--- src/rtl/fault_scan_ctrl.sv ---
// Scans the fault memory word by word and builds per-word flip/patch maps plus fault counters.
// Start to done takes N_WORDS+2 cycles (one read per cycle, then a one-cycle drain for the last return).
module fault_scan_ctrl #(
    parameter int N_WORDS = 64,
    parameter int ADDR_W  = $clog2(N_WORDS),
    parameter int CNT_W   = ADDR_W + 1
) (
    input  logic               clk,
    input  logic               reset,
    input  logic               start,
    output logic               mem_rd_en,
    output logic [ADDR_W-1:0]  mem_rd_addr,
    input  logic [1:0]         mem_rd_data,
    output logic               busy,
    output logic               done,
    output logic [N_WORDS-1:0] flip_map,
    output logic [N_WORDS-1:0] patch_map,
    output logic [CNT_W-1:0]   count_f,
    output logic [CNT_W-1:0]   count_p,
    output logic [CNT_W-1:0]   count_err
);

    typedef enum logic [1:0] {
        IDLE  = 2'd0,
        SCAN  = 2'd1,
        DRAIN = 2'd2,
        DONE  = 2'd3
    } state_t;

    state_t              state, state_nxt;
    logic [ADDR_W-1:0]   addr_cnt;
    logic [ADDR_W-1:0]   cap_addr;
    logic                cap_vld;
    logic                scan_go;
    logic                last_addr;

    function automatic logic [CNT_W-1:0] sat_inc(input logic [CNT_W-1:0] v);
        return (&v) ? v : v + 1'b1;
    endfunction

    // A start is only honoured when no scan is running
    assign scan_go   = start && ((state == IDLE) || (state == DONE));
    assign last_addr = (addr_cnt == ADDR_W'(N_WORDS - 1));

    always_ff @(posedge clk or posedge reset) begin
        if (reset) begin
            state <= IDLE;
        end else begin
            state <= state_nxt;
        end
    end

    always_comb begin
        state_nxt   = state;
        mem_rd_en   = 1'b0;
        mem_rd_addr = '0;
        busy        = 1'b0;
        done        = 1'b0;
        unique case (state)
            IDLE: begin
                if (scan_go) state_nxt = SCAN;
            end
            SCAN: begin
                mem_rd_en   = 1'b1;
                mem_rd_addr = addr_cnt;
                busy        = 1'b1;
                if (last_addr) state_nxt = DRAIN;
            end
            DRAIN: begin
                busy      = 1'b1;
                state_nxt = DONE;
            end
            DONE: begin
                done = 1'b1;
                if (scan_go) state_nxt = SCAN;
            end
            default: state_nxt = IDLE;
        endcase
    end

    always_ff @(posedge clk or posedge reset) begin
        if (reset) begin
            addr_cnt <= '0;
        end else if (scan_go) begin
            addr_cnt <= '0;
        end else if (state == SCAN) begin
            addr_cnt <= addr_cnt + 1'b1;
        end
    end

    // Read data returns one cycle after the strobe, so the address travels with it
    always_ff @(posedge clk or posedge reset) begin
        if (reset) begin
            cap_vld  <= 1'b0;
            cap_addr <= '0;
        end else begin
            cap_vld  <= mem_rd_en;
            cap_addr <= mem_rd_addr;
        end
    end

    always_ff @(posedge clk or posedge reset) begin
        if (reset) begin
            flip_map  <= '0;
            patch_map <= '0;
            count_f   <= '0;
            count_p   <= '0;
            count_err <= '0;
        end else if (scan_go) begin
            flip_map  <= '0;
            patch_map <= '0;
            count_f   <= '0;
            count_p   <= '0;
            count_err <= '0;
        end else if (cap_vld) begin
            unique case (mem_rd_data)
                2'b01: begin
                    flip_map[cap_addr] <= 1'b1;
                    count_f            <= sat_inc(count_f);
                end
                2'b10: begin
                    patch_map[cap_addr] <= 1'b1;
                    count_p             <= sat_inc(count_p);
                end
                2'b11: begin
                    count_err <= sat_inc(count_err);
                end
                default: begin
                end
            endcase
        end
    end

endmodule
--- config.mk ---
export PLATFORM = ihp-sg13g2
export DESIGN_NAME = fault_scan_ctrl
export DESIGN_NICKNAME = d
export VERILOG_FILES = /design/src/rtl/fault_scan_ctrl.sv
export SDC_FILE = /design/constraint.sdc
export NUM_CORES = 1
export LEC_CHECK = 0
export BUFFER_PORTS_ARGS = -buffer_cell sg13g2_buf_2
export CORE_ASPECT_RATIO = 0.8
export CORE_UTILIZATION = 55
export CTS_CLUSTER_DIAMETER = 200
export DETAILED_ROUTE_END_ITERATION = 16
export GPL_ROUTABILITY_DRIVEN = 0
export PLACE_DENSITY = 0.83
export REMOVE_ABC_BUFFERS = 1
export SLEW_MARGIN = 10
export SYNTH_ARGS = -nofsm -noshare
export SYNTH_HDL_FRONTEND = slang
export SYNTH_SLANG_ARGS = --single-unit
export TNS_END_PERCENT = 100
--- constraint.sdc ---
create_clock -name clk -period 5.62 [get_ports clk]
set_input_delay 0.281 -clock clk [delete_from_list [all_inputs] [get_ports clk]]
set_output_delay 0.281 -clock clk [all_outputs]
set_load 0.1 [all_outputs]
==> Implementation_results.wiki, run 1 <==
{| class="wikitable"
! Metric !! Value
|-
| Setup total negative slack || 0 ps
|-
| Worst-path cell with the longest stage delay || sg13g2_dfrbpq_1
|-
| Mean instance size in the synthesized netlist || 19.31 um2
|-
| Combined buffer and inverter count along the critical path || 6
|-
| Most common cell after layout, fill and taps aside || sg13g2_dfrbpq_1
|-
| Required time reported for the critical path endpoint || 5830 ps
|-
| Critical path, cell by cell || xnor2_1 > nand2_2 > buf_1 > buf_1 > buf_1 > buf_1 > buf_1 > buf_1 > nand2_1 > o21ai_1
|-
| Most frequent cells in the layout || sg13g2_dfrbpq_1, sg13g2_buf_2, sg13g2_nand2_1
|-
| Global-route wire length before repair || 41900 um
|-
| Quantity of hold-fixing buffers added after cts || 0
|-
| Remaining global-route overflow || 0
|-
| Number of I/O port buffers || between 150 and 200
|-
| Placement Setup Slack || 3950 ps
|-
| CP max stage delay || ~210 ps
|-
| Final hold violation count || 0
|-
| Share of the yosys chip area belonging to registers || 0.6430
|-
| Remaining design rule violation count || 0
|-
| Total standard cell area after synthesis || around 0.012 mm2
|-
| Final period utilization || 0.3047
|-
| Kind of end point of the critical path || flop
|-
| ANT cells || 0
|-
| DIE WIDTH || 203.5 um
|-
| Post-layout nets || approximately 870
|-
| Final ANT Viol Nets || 0
|-
| Achievable frequency || 583.9 MHz
|-
| Detail Placement HPWL || 20400 um
|-
| Type of the worst min-delay path || primary input to flop
|-
| Power density of the placed cells || 391.0 mW/mm2
|-
| Initial DRT Pass Iterations || 5
|-
| Instance count of the mapped netlist || 647
|-
| Resize count post-CTS || 0
|-
| Tap Count || 0
|-
| Average routed wire per standard cell || ~32 um
|-
| Clock period minus worst slack || 1713 ps
|-
| Maxcap violations || 0
|-
| Warning count from the yosys run || 1
|-
| Top cell by count, worst path || sg13g2_buf_1
|-
| RSZ-0062 raised after global routing || no
|-
| Initial Utilization || 0.5622
|-
| Non-filler instance count after layout || 869
|-
| CTS clk-pin slew, worst paths || 30 ps
|-
| Overall routing resource usage || 0.1058
|-
| Worst setup path class || flop to flop
|-
| Yosys reg bits || 164
|-
| TritonCTS buffer count || 49
|-
| Max-fanout violation count || 1
|-
| Number of buffers added for setup after CTS || 0
|-
| Arrival time of the worst setup path || 1920 ps
|-
| Maximum number of pins on one net before global-route repair || 17
|-
| Peak supply drop || 4.802 mV
|-
| Clock Sinks || 164
|-
| DRC violation total after the first TritonRoute iteration || roughly 340
|-
| Violations in the final reports || fanout limit
|-
| Initial antenna violation count || 0
|-
| Area growth syn-to-layout || 21.94%
|-
| Die area || 0.03456 mm2
|-
| Via density || 6.391
|-
| Worst Path Max Fanout || 8
|-
| Footprint of the multi-input gates || 0.003723 mm2
|-
| Startpoint Class || flop
|-
| Leakage power of the design || between 0.5 and 0.6 uW
|-
| Via count of the first global-routing pass || 5682
|-
| Register cell area after layout || between 0.008 and 0.009 mm2
|-
| Transition time at the pin with the least slew margin || 606.9 ps
|-
| Final setup violation count || 0
|-
| CTS root buffer || sg13g2_buf_8
|-
| Number of ports placed on the die boundary || approximately 160
|-
| Via count of the routed design || 5554
|-
| Number of instances in the placed design || 816
|-
| Outcome || complete, but fails checks
|-
| Height of the die || between 150 and 200 um
|-
| Routed Wire Length || 27420 um
|-
| Placement row count || 35
|-
| Filler cell count || 974
|-
| Number of different library cells in the post-synthesis netlist || 29
|-
| CP delay by family, top || buffers and inverters
|-
| H-tree lvl count || 5
|-
| Skew-Pair Late Insertion Delay || ~370 ps
|-
| Core Region || about 0.022 mm2
|-
| Share of post-route cells with drive strength above 1 || 0.2727
|-
| Worst-case setup margin in the final layout || 3907 ps
|-
| TritonCTS clock tree || built
|-
| Worst-case clock skew || 7.526 ps
|-
| Final Max Tran Viols || 0
|-
| Buffer levels on the longest clock path || 3
|-
| Worst slew slack as a fraction of its limit || 0.7579
|}
-- tightest hold or removal path, cell delays in order --
cell and delay, ps:
sg13g2_buf_2 70, sg13g2_and4_1 90, sg13g2_o21ai_1 50, sg13g2_xor2_1 80
sg13g2_nor2_1 30
-- through the flow --
stage                     area, um2  power (uW)  utilization  hold slack [ps]
after CTS                     15240        5967       0.6856            255.7
after global placement        13710        4686       0.6169            271.5
after global routing          15240        6147       0.6856            270.7
after detailed placement      13710        4732       0.6169            274.8
final                         15240        5957       0.6856            280.7
after floorplan               11850        4202            -            294.2
-- cell usage after synthesis (all sizes together) --
| library cell | number | area share |
|---|---|---|
| nand3 | 21 | 0.015 |
| and3 | 3 | 0.0030 |
| and2 | 8 | 0.0058 |
| o21ai | 135 | 0.098 |
| nor2 | 28 | 0.017 |
| xor2 | 2 | 0.0023 |
| a21oi | 11 | 0.0089 |
| nand3b | 3 | 0.0030 |
| buf | 47 | 0.052 |
| inv | 17 | 0.0074 |
| xnor2 | 9 | 0.010 |
| nand2 | 155 | 0.096 |
| nand4 | 5 | 0.0044 |
| dfrbpq | 164 | 0.64 |
| a221oi | 4 | 0.0046 |
| nor2b | 8 | 0.0061 |
| or2 | 3 | 0.0022 |
| a21o | 1 | 0.0010 |
| and4 | 6 | 0.0070 |
| nor3 | 13 | 0.0094 |
| nor4 | 4 | 0.0035 |
-- final timing paths --
| path | startpoint | end | slack, ps | cells past startpoint |
|---|---|---|---|---|
| worst max-delay path | state[0] | flip_map[23] | 3910 | 10 |
| worst min-delay path | mem_rd_data[0] | count_err[1] | 280 | 5 |
| worst max register to register | state[0] | flip_map[23] | 3910 | 10 |
| worst min register to register | flip_map[29] | flip_map[29] | 280 | 2 |
| max in group asynchronous | reset | flip_map[34] | 4310 | 7 |
| min in group asynchronous | reset | flip_map[15] | 340 | 3 |
-- logic make-up (layout without fill, tap and decap cells) --
| kind of cell | after synthesis | count (layout) | synth area share |
|---|---|---|---|
| xor gates and xnor gates | 11 | 11 | 0.01278 |
| AOI/OAI and AO/OA | 151 | 151 | 0.1125 |
| buffers and inverters | 64 | 286 | 0.05910 |
| and+or+nand+nor | 257 | 257 | 0.1726 |
| DFF | 164 | 164 | 0.6430 |
-- state kept, by name (all words and copies together) (netlist names) --
name / count
count_f: 7
patch_map: 64
flip_map: 64
cap_addr: 6
count_err: 7
addr_cnt: 6
state: 2
cap_vld: 1
count_p: 7
-- final cells by class --
class	count	share of cell area
Sequential cell	164	0.5273
Inverter	17	0.006073
Clock buffer	49	0.09871
Clock inverter	4	0.001429
Timing Repair Buffer	216	0.1222
Multi-Input combinational cell	419	0.2443
-- power by group --
part,switching (uW),internal [uW]
Combinational,1910,379
Clock,386,845
Sequential,226,2210
-- routing by layer --
layer	part of all wire	track usage	up-vias	wire length, um
Metal5	0.00095	0	-	26
Metal1	-	-	2747	-
Metal4	0.036	0	2	982
Metal2	0.51	0.2699	2632	13920
Metal3	0.46	0.1659	173	12490
No activity file was read; power rests on OpenSTA's default activity.
==> inputs of run 2 (changes only) <==
CORE_UTILIZATION = 49   (was 55)
PLACE_DENSITY = 0.78   (was 0.83)
clock period = 1.55 ns   (was 5.62 ns; I/O delays follow)
==> Implementation_results.wiki, run 2 (same netlist as run 1, synthesis figures left out) <==
{| class="wikitable"
! Metric !! Value
|-
| Outcome || complete, but fails checks
|-
| Violations in the final reports || fanout limit
|-
| Via density || roughly 6.1
|-
| Type of the worst min-delay path || primary input to flop
|-
| Routing usage on Metal3 || 0.1564
|-
| Routed length on Metal3 || 12690 um
|-
| GR Metal4 Demand/Resource || 0.001530
|-
| Most crowded layer after global routing || Metal2
|-
| Leading registers by flop count || flip_map x64, patch_map x64
|-
| Post-layout nets || 892
|-
| DRC violation total after the first TritonRoute iteration || 250
|-
| Buffer levels on the longest clock path || 3
|-
| Height of the die || 177.8 um
|-
| Peak supply drop || 21.89 mV
|-
| Power density of the placed cells || 1395 mW/mm2
|-
| Metal4 Routed Length || 475 um
|-
| Filler cell count || 1211
|-
| Number of I/O port buffers || 162
|-
| Hold Startpoint || mem_rd_data[0]
|-
| Number of cells traversed by the worst hold path || 4
|-
| Worst R2R End || patch_map[40]
|-
| Worst Hold Path EP || count_err[0]
|-
| Kind of end point of the critical path || output port
|-
| Clock Sinks || around 160
|-
| CTS root buffer || sg13g2_buf_8
|-
| Max-fanout violation count || 1
|-
| R2R Path Start || state[1]
|-
| Detail Placement HPWL || 20240 um
|-
| Startpoint Class || flop
|-
| Via count of the first global-routing pass || 5592
|-
| Clock period minus worst slack || 1403 ps
|-
| Skew-Pair Late Insertion Delay || ~370 ps
|-
| Leakage power of the design || 0.7118 uW
|-
| Number of buffers added for setup after CTS || 0
|-
| Maximum number of pins on one net before global-route repair || 17
|-
| CTS clk-pin slew, worst paths || about 30 ps
|-
| Most frequent cells in the layout || sg13g2_buf_2, sg13g2_dfrbpq_1, sg13g2_nand2_1
|-
| Transition time at the pin with the least slew margin || between 500 and 600 ps
|-
| Initial DRT Pass Iterations || 4
|-
| Initial antenna violation count || 0
|-
| Worst-case clock skew || 8.753 ps
|-
| Global-route track usage on Metal2 || 0.2296
|-
| Maxcap violations || 0
|-
| Share of post-route cells with drive strength above 1 || 0.2801
|-
| Setup total negative slack || 0 ps
|-
| Final Max Tran Viols || 0
|-
| DIE WIDTH || between 200 and 250 um
|-
| Routed Wire Length || 26960 um
|-
| Initial Utilization || 0.5017
|-
| TritonCTS buffer count || 49
|-
| ANT cells || 0
|-
| Placement row count || 37
|-
| Worst setup path class || flop to output port
|-
| Die area || 0.03797 mm2
|-
| Tap Count || 0
|-
| Number of ports placed on the die boundary || about 160
|-
| Area growth syn-to-layout || 23.68%
|-
| Logic depth of the worst register-to-register path || 5
|-
| Fin Hold WS || 65.49 ps
|-
| Most common cell after layout, fill and taps aside || sg13g2_buf_2
|-
| Remaining design rule violation count || 0
|-
| Arrival time of the worst setup path || 1330 ps
|-
| Required time reported for the critical path endpoint || about 1500 ps
|-
| Worst Path Max Fanout || 6
|-
| Final hold violation count || 0
|-
| Achievable frequency || 712.5 MHz
|-
| Final period utilization || 0.9054
|-
| TritonCTS clock tree || built
|-
| Core Region || roughly 0.025 mm2
|-
| Worst-path cell with the longest stage delay || sg13g2_dfrbpq_1
|-
| RSZ-0062 raised after global routing || no
|-
| Via count of the routed design || 5380
|-
| Sum of routed wire segments on Metal2 || about 14000 um
|-
| Register-to-register setup slack || approximately 160 ps
|-
| H-tree lvl count || 5
|-
| Global-route wire length before repair || 40850 um
|-
| Average routed wire per standard cell || 30.33 um
|-
| Overall routing resource usage || 0.09498
|-
| Final setup violation count || 0
|-
| CP max stage delay || 230 ps
|-
| Final ANT Viol Nets || 0
|-
| Worst slew slack as a fraction of its limit || 0.7769
|-
| Remaining global-route overflow || 0
|-
| Critical path, cell by cell || nor2b_2 > buf_1 > and2_1 > buf_2
|}
## run 2: cell types whose count changed in the layout (fill, tap and decap cells not counted), sizes merged
| cell | change |
|---|---|
| buf | +19 |
| dlygate4sd3 | +1 |
## run 2: worst max path at each step
stage                           endpoint     start  slack, ps
after floorplan              addr_cnt[0]     reset      -1530
after global placement     patch_map[42]  state[0]        270
after detailed placement   patch_map[40]  state[0]        170
after CTS                 mem_rd_addr[2]  state[0]        0.8
after global routing       patch_map[40]  state[1]         40
final                     mem_rd_addr[2]  state[0]        150
## run 2: layout make-up
type,instances,area [um2],area share
repair buffers,236,2076,0.1343
clock buffers,49,1504,0.09732
multi-input cells,419,3727,0.2411
flip-flops and latches,164,8034,0.5198
clock inverters,4,21.77,0.001409
inverters,17,92.53,0.005987
## run 2: worst max-delay path, delay by kind of cell (launching register included)
kind | cells | cell delay [ps]
buffers and inverters | 2 | 390
and+or+nand+nor | 2 | 350
DFF | 1 | 230
## run 2: metal layers
metal | vias up | part of all wire
Metal1 | 2792 | -
Metal2 | 2501 | 0.51
Metal3 | 85 | 0.47
Metal4 | 2 | 0.018
Metal5 | - | 0.000037
## run 2: where the power goes
part | internal, uW | switching (uW) | total (uW)
clock network | 3060 | 1360 | 4430
logic | 1410 | 6910 | 8320
registers | 8010 | 805 | 8810
total | 12500 | 9070 | 21600
## run 2: per-stage QoR
step / cell area (um2) / utilization / total power (uW) / setup WS [ps] / instances
floorplan: 11850 / - / 15240 / -1525 / 600
global placement: 13910 / 0.5585 / 17080 / 265.5 / 835
detailed placement: 13910 / 0.5585 / 17190 / 166.4 / 835
CTS: 15450 / 0.6204 / 21640 / 0.8231 / 889
global route: 15460 / 0.6205 / 22290 / 35.42 / 889
finish: 15460 / 0.6205 / 21560 / 146.6 / 889
## run 2: what timing repair did
item | CTS | global route
endpoints found under the hold margin | 1 | 0
gates resized for setup | 0 | 1
hold buffers | 1 | 0
setup endpoints to repair | 0 | 1
==> inputs of run 3 (changes only) <==
REMOVE_ABC_BUFFERS = not set   (was 1)
==> Implementation_results.wiki, run 3 (same netlist as run 1, synthesis figures left out) <==
{| class="wikitable"
! Metric !! Value
|-
| Setup total negative slack || 0 ps
|-
| Outcome || complete, but fails checks
|-
| Final period utilization || 0.9174
|-
| Critical path, cell by cell || xnor2_1 > nand2_2 > buf_2 > buf_1 > buf_2 > buf_1 > nand2_1 > o21ai_1
|-
| Final ANT Viol Nets || 0
|-
| Placement row count || 37
|-
| Remaining global-route overflow || 0
|-
| Final setup violation count || 0
|-
| Via density || 6.081
|-
| Fin Hold WS || approximately 46 ps
|-
| DRC violation total after the first TritonRoute iteration || 252
|-
| Kind of end point of the critical path || flop
|-
| Average routed wire per standard cell || 30.75 um
|-
| TritonCTS buffer count || 49
|-
| Clock Sinks || 164
|-
| RSZ-0062 raised after global routing || no
|-
| Buffer levels on the longest clock path || 3
|-
| Initial antenna violation count || 0
|-
| Peak supply drop || 29.62 mV
|-
| Worst R2R End || flip_map[29]
|-
| DIE WIDTH || 213.5 um
|-
| Post-layout nets || 891
|-
| Worst slew slack as a fraction of its limit || 0.8585
|-
| CP max stage delay || approximately 230 ps
|-
| Remaining design rule violation count || 0
|-
| Clock period minus worst slack || 1422 ps
|-
| TritonCTS clock tree || built
|-
| Type of the worst min-delay path || primary input to async pin
|-
| Core Region || 0.02491 mm2
|-
| CTS root buffer || sg13g2_buf_8
|-
| Via count of the first global-routing pass || 5803
|-
| Max-fanout violation count || 1
|-
| Combined buffer and inverter count along the critical path || 4
|-
| Logic depth of the worst register-to-register path || 8
|-
| Final hold violation count || 0
|-
| CTS clk-pin slew, worst paths || 30 ps
|-
| H-tree lvl count || 5
|-
| Leakage power of the design || 0.7137 uW
|-
| Initial Utilization || 0.5017
|-
| Quantity of hold-fixing buffers added after cts || 0
|-
| Share of post-route cells with drive strength above 1 || 0.2759
|-
| Initial DRT Pass Iterations || 4
|-
| Detail Placement HPWL || roughly 20000 um
|-
| Worst-case clock skew || 5.766 ps
|-
| Worst setup path class || flop to flop
|-
| Number of I/O port buffers || 162
|-
| R2R Path Start || state[0]
|-
| Die area || 0.03797 mm2
|-
| Height of the die || 177.8 um
|-
| Register-to-register setup slack || 130 ps
|-
| Worst Path Max Fanout || 8
|-
| Leading registers by flop count || flip_map x64, patch_map x64
|-
| Achievable frequency || 703.2 MHz
|-
| Area growth syn-to-layout || 23.36%
|-
| Startpoint Class || flop
|-
| Number of ports placed on the die boundary || 163
|-
| Worst-path cell with the longest stage delay || sg13g2_dfrbpq_1
|-
| Nets in the synthesized netlist || 652
|-
| Most frequent cells in the layout || sg13g2_buf_2, sg13g2_dfrbpq_1, sg13g2_nand2_1
|-
| Power density of the placed cells || 1399 mW/mm2
|-
| Maxcap violations || 0
|-
| Required time reported for the critical path endpoint || between 1500 and 2000 ps
|-
| Overall routing resource usage || 0.09547
|-
| Arrival time of the worst setup path || 1640 ps
|-
| ANT cells || 0
|-
| Routed Wire Length || 27310 um
|-
| Global-route wire length before repair || about 42000 um
|-
| Via count of the routed design || 5400
|-
| Final Max Tran Viols || 0
|-
| Filler cell count || 1218
|-
| CP delay by family, top || buffers and inverters
|-
| Skew-Pair Late Insertion Delay || 370 ps
|-
| Transition time at the pin with the least slew margin || 354.8 ps
|-
| Tap Count || 0
|-
| Maximum number of pins on one net before global-route repair || 17
|-
| Violations in the final reports || fanout limit
|-
| Most common cell after layout, fill and taps aside || sg13g2_buf_2
|}
[run 3: cell count changes in the layout (fill, tap and decap cells not counted), sizes merged]
cell,delta
dlygate4sd3,-1
[run 3: worst max-delay path by stage]
stage / from / end / slack, ps / cells after the start
detailed placement: state[0] / flip_map[21] / 170 / 8
global route: state[0] / flip_map[29] / 10 / 8
CTS: state[0] / mem_rd_addr[1] / 90 / 4
finish: state[0] / flip_map[29] / 130 / 8
floorplan: state[0] / cap_addr[1] / 120 / 3
global placement: state[0] / patch_map[16] / 300 / 7
[run 3: through the flow]
stage          setup slack, ps  cell area [um2]    util  instances  power (uW)
2_1_floorplan            119.0            12500       -        647       15400
3_3_place_gp             295.7            13880  0.5572        834       17070
3_5_place_dp             166.7            13890  0.5575        835       17170
4_1_cts                  89.48            15410  0.6188        888       21630
5_1_grt                  14.47            15420  0.6189        888       22290
6_report                 128.0            15420  0.6189        888       21570
[run 3: report_power, final]
| group | total [uW] | internal [uW] | switching, uW |
|---|---|---|---|
| Sequential | 8840 | 8010 | 829 |
| Combinational | 8290 | 1400 | 6880 |
| Clock | 4440 | 3060 | 1380 |
[run 3: final cells by class]
type	instances	area, um2	area share
timing repair buffer	235	2030	0.1317
clock inverter	4	21.77	0.001412
inverter	17	97.98	0.006356
clock buffer	49	1504	0.09758
multi-input combinational	419	3727	0.2418
sequential	164	8034	0.5212
[run 3: metal layers]
layer / GRT usage / vias to the layer above / wire, um
Metal5: 0 / - / 0
Metal4: 0 / 0 / 305
Metal3: 0.1652 / 75 / 13170
Metal2: 0.2221 / 2540 / 13830
Metal1: - / 2785 / -
[run 3: repair_timing]
item,in CTS,in global routing
setup buffers,0,0
endpoints found under the setup margin,0,2
gates resized for setup,0,1
[run 3: tightest hold or removal path: cells and delay by family]
| family | cells | cell delay [ps] |
|---|---|---|
| buf+inv | 3 | 230 |
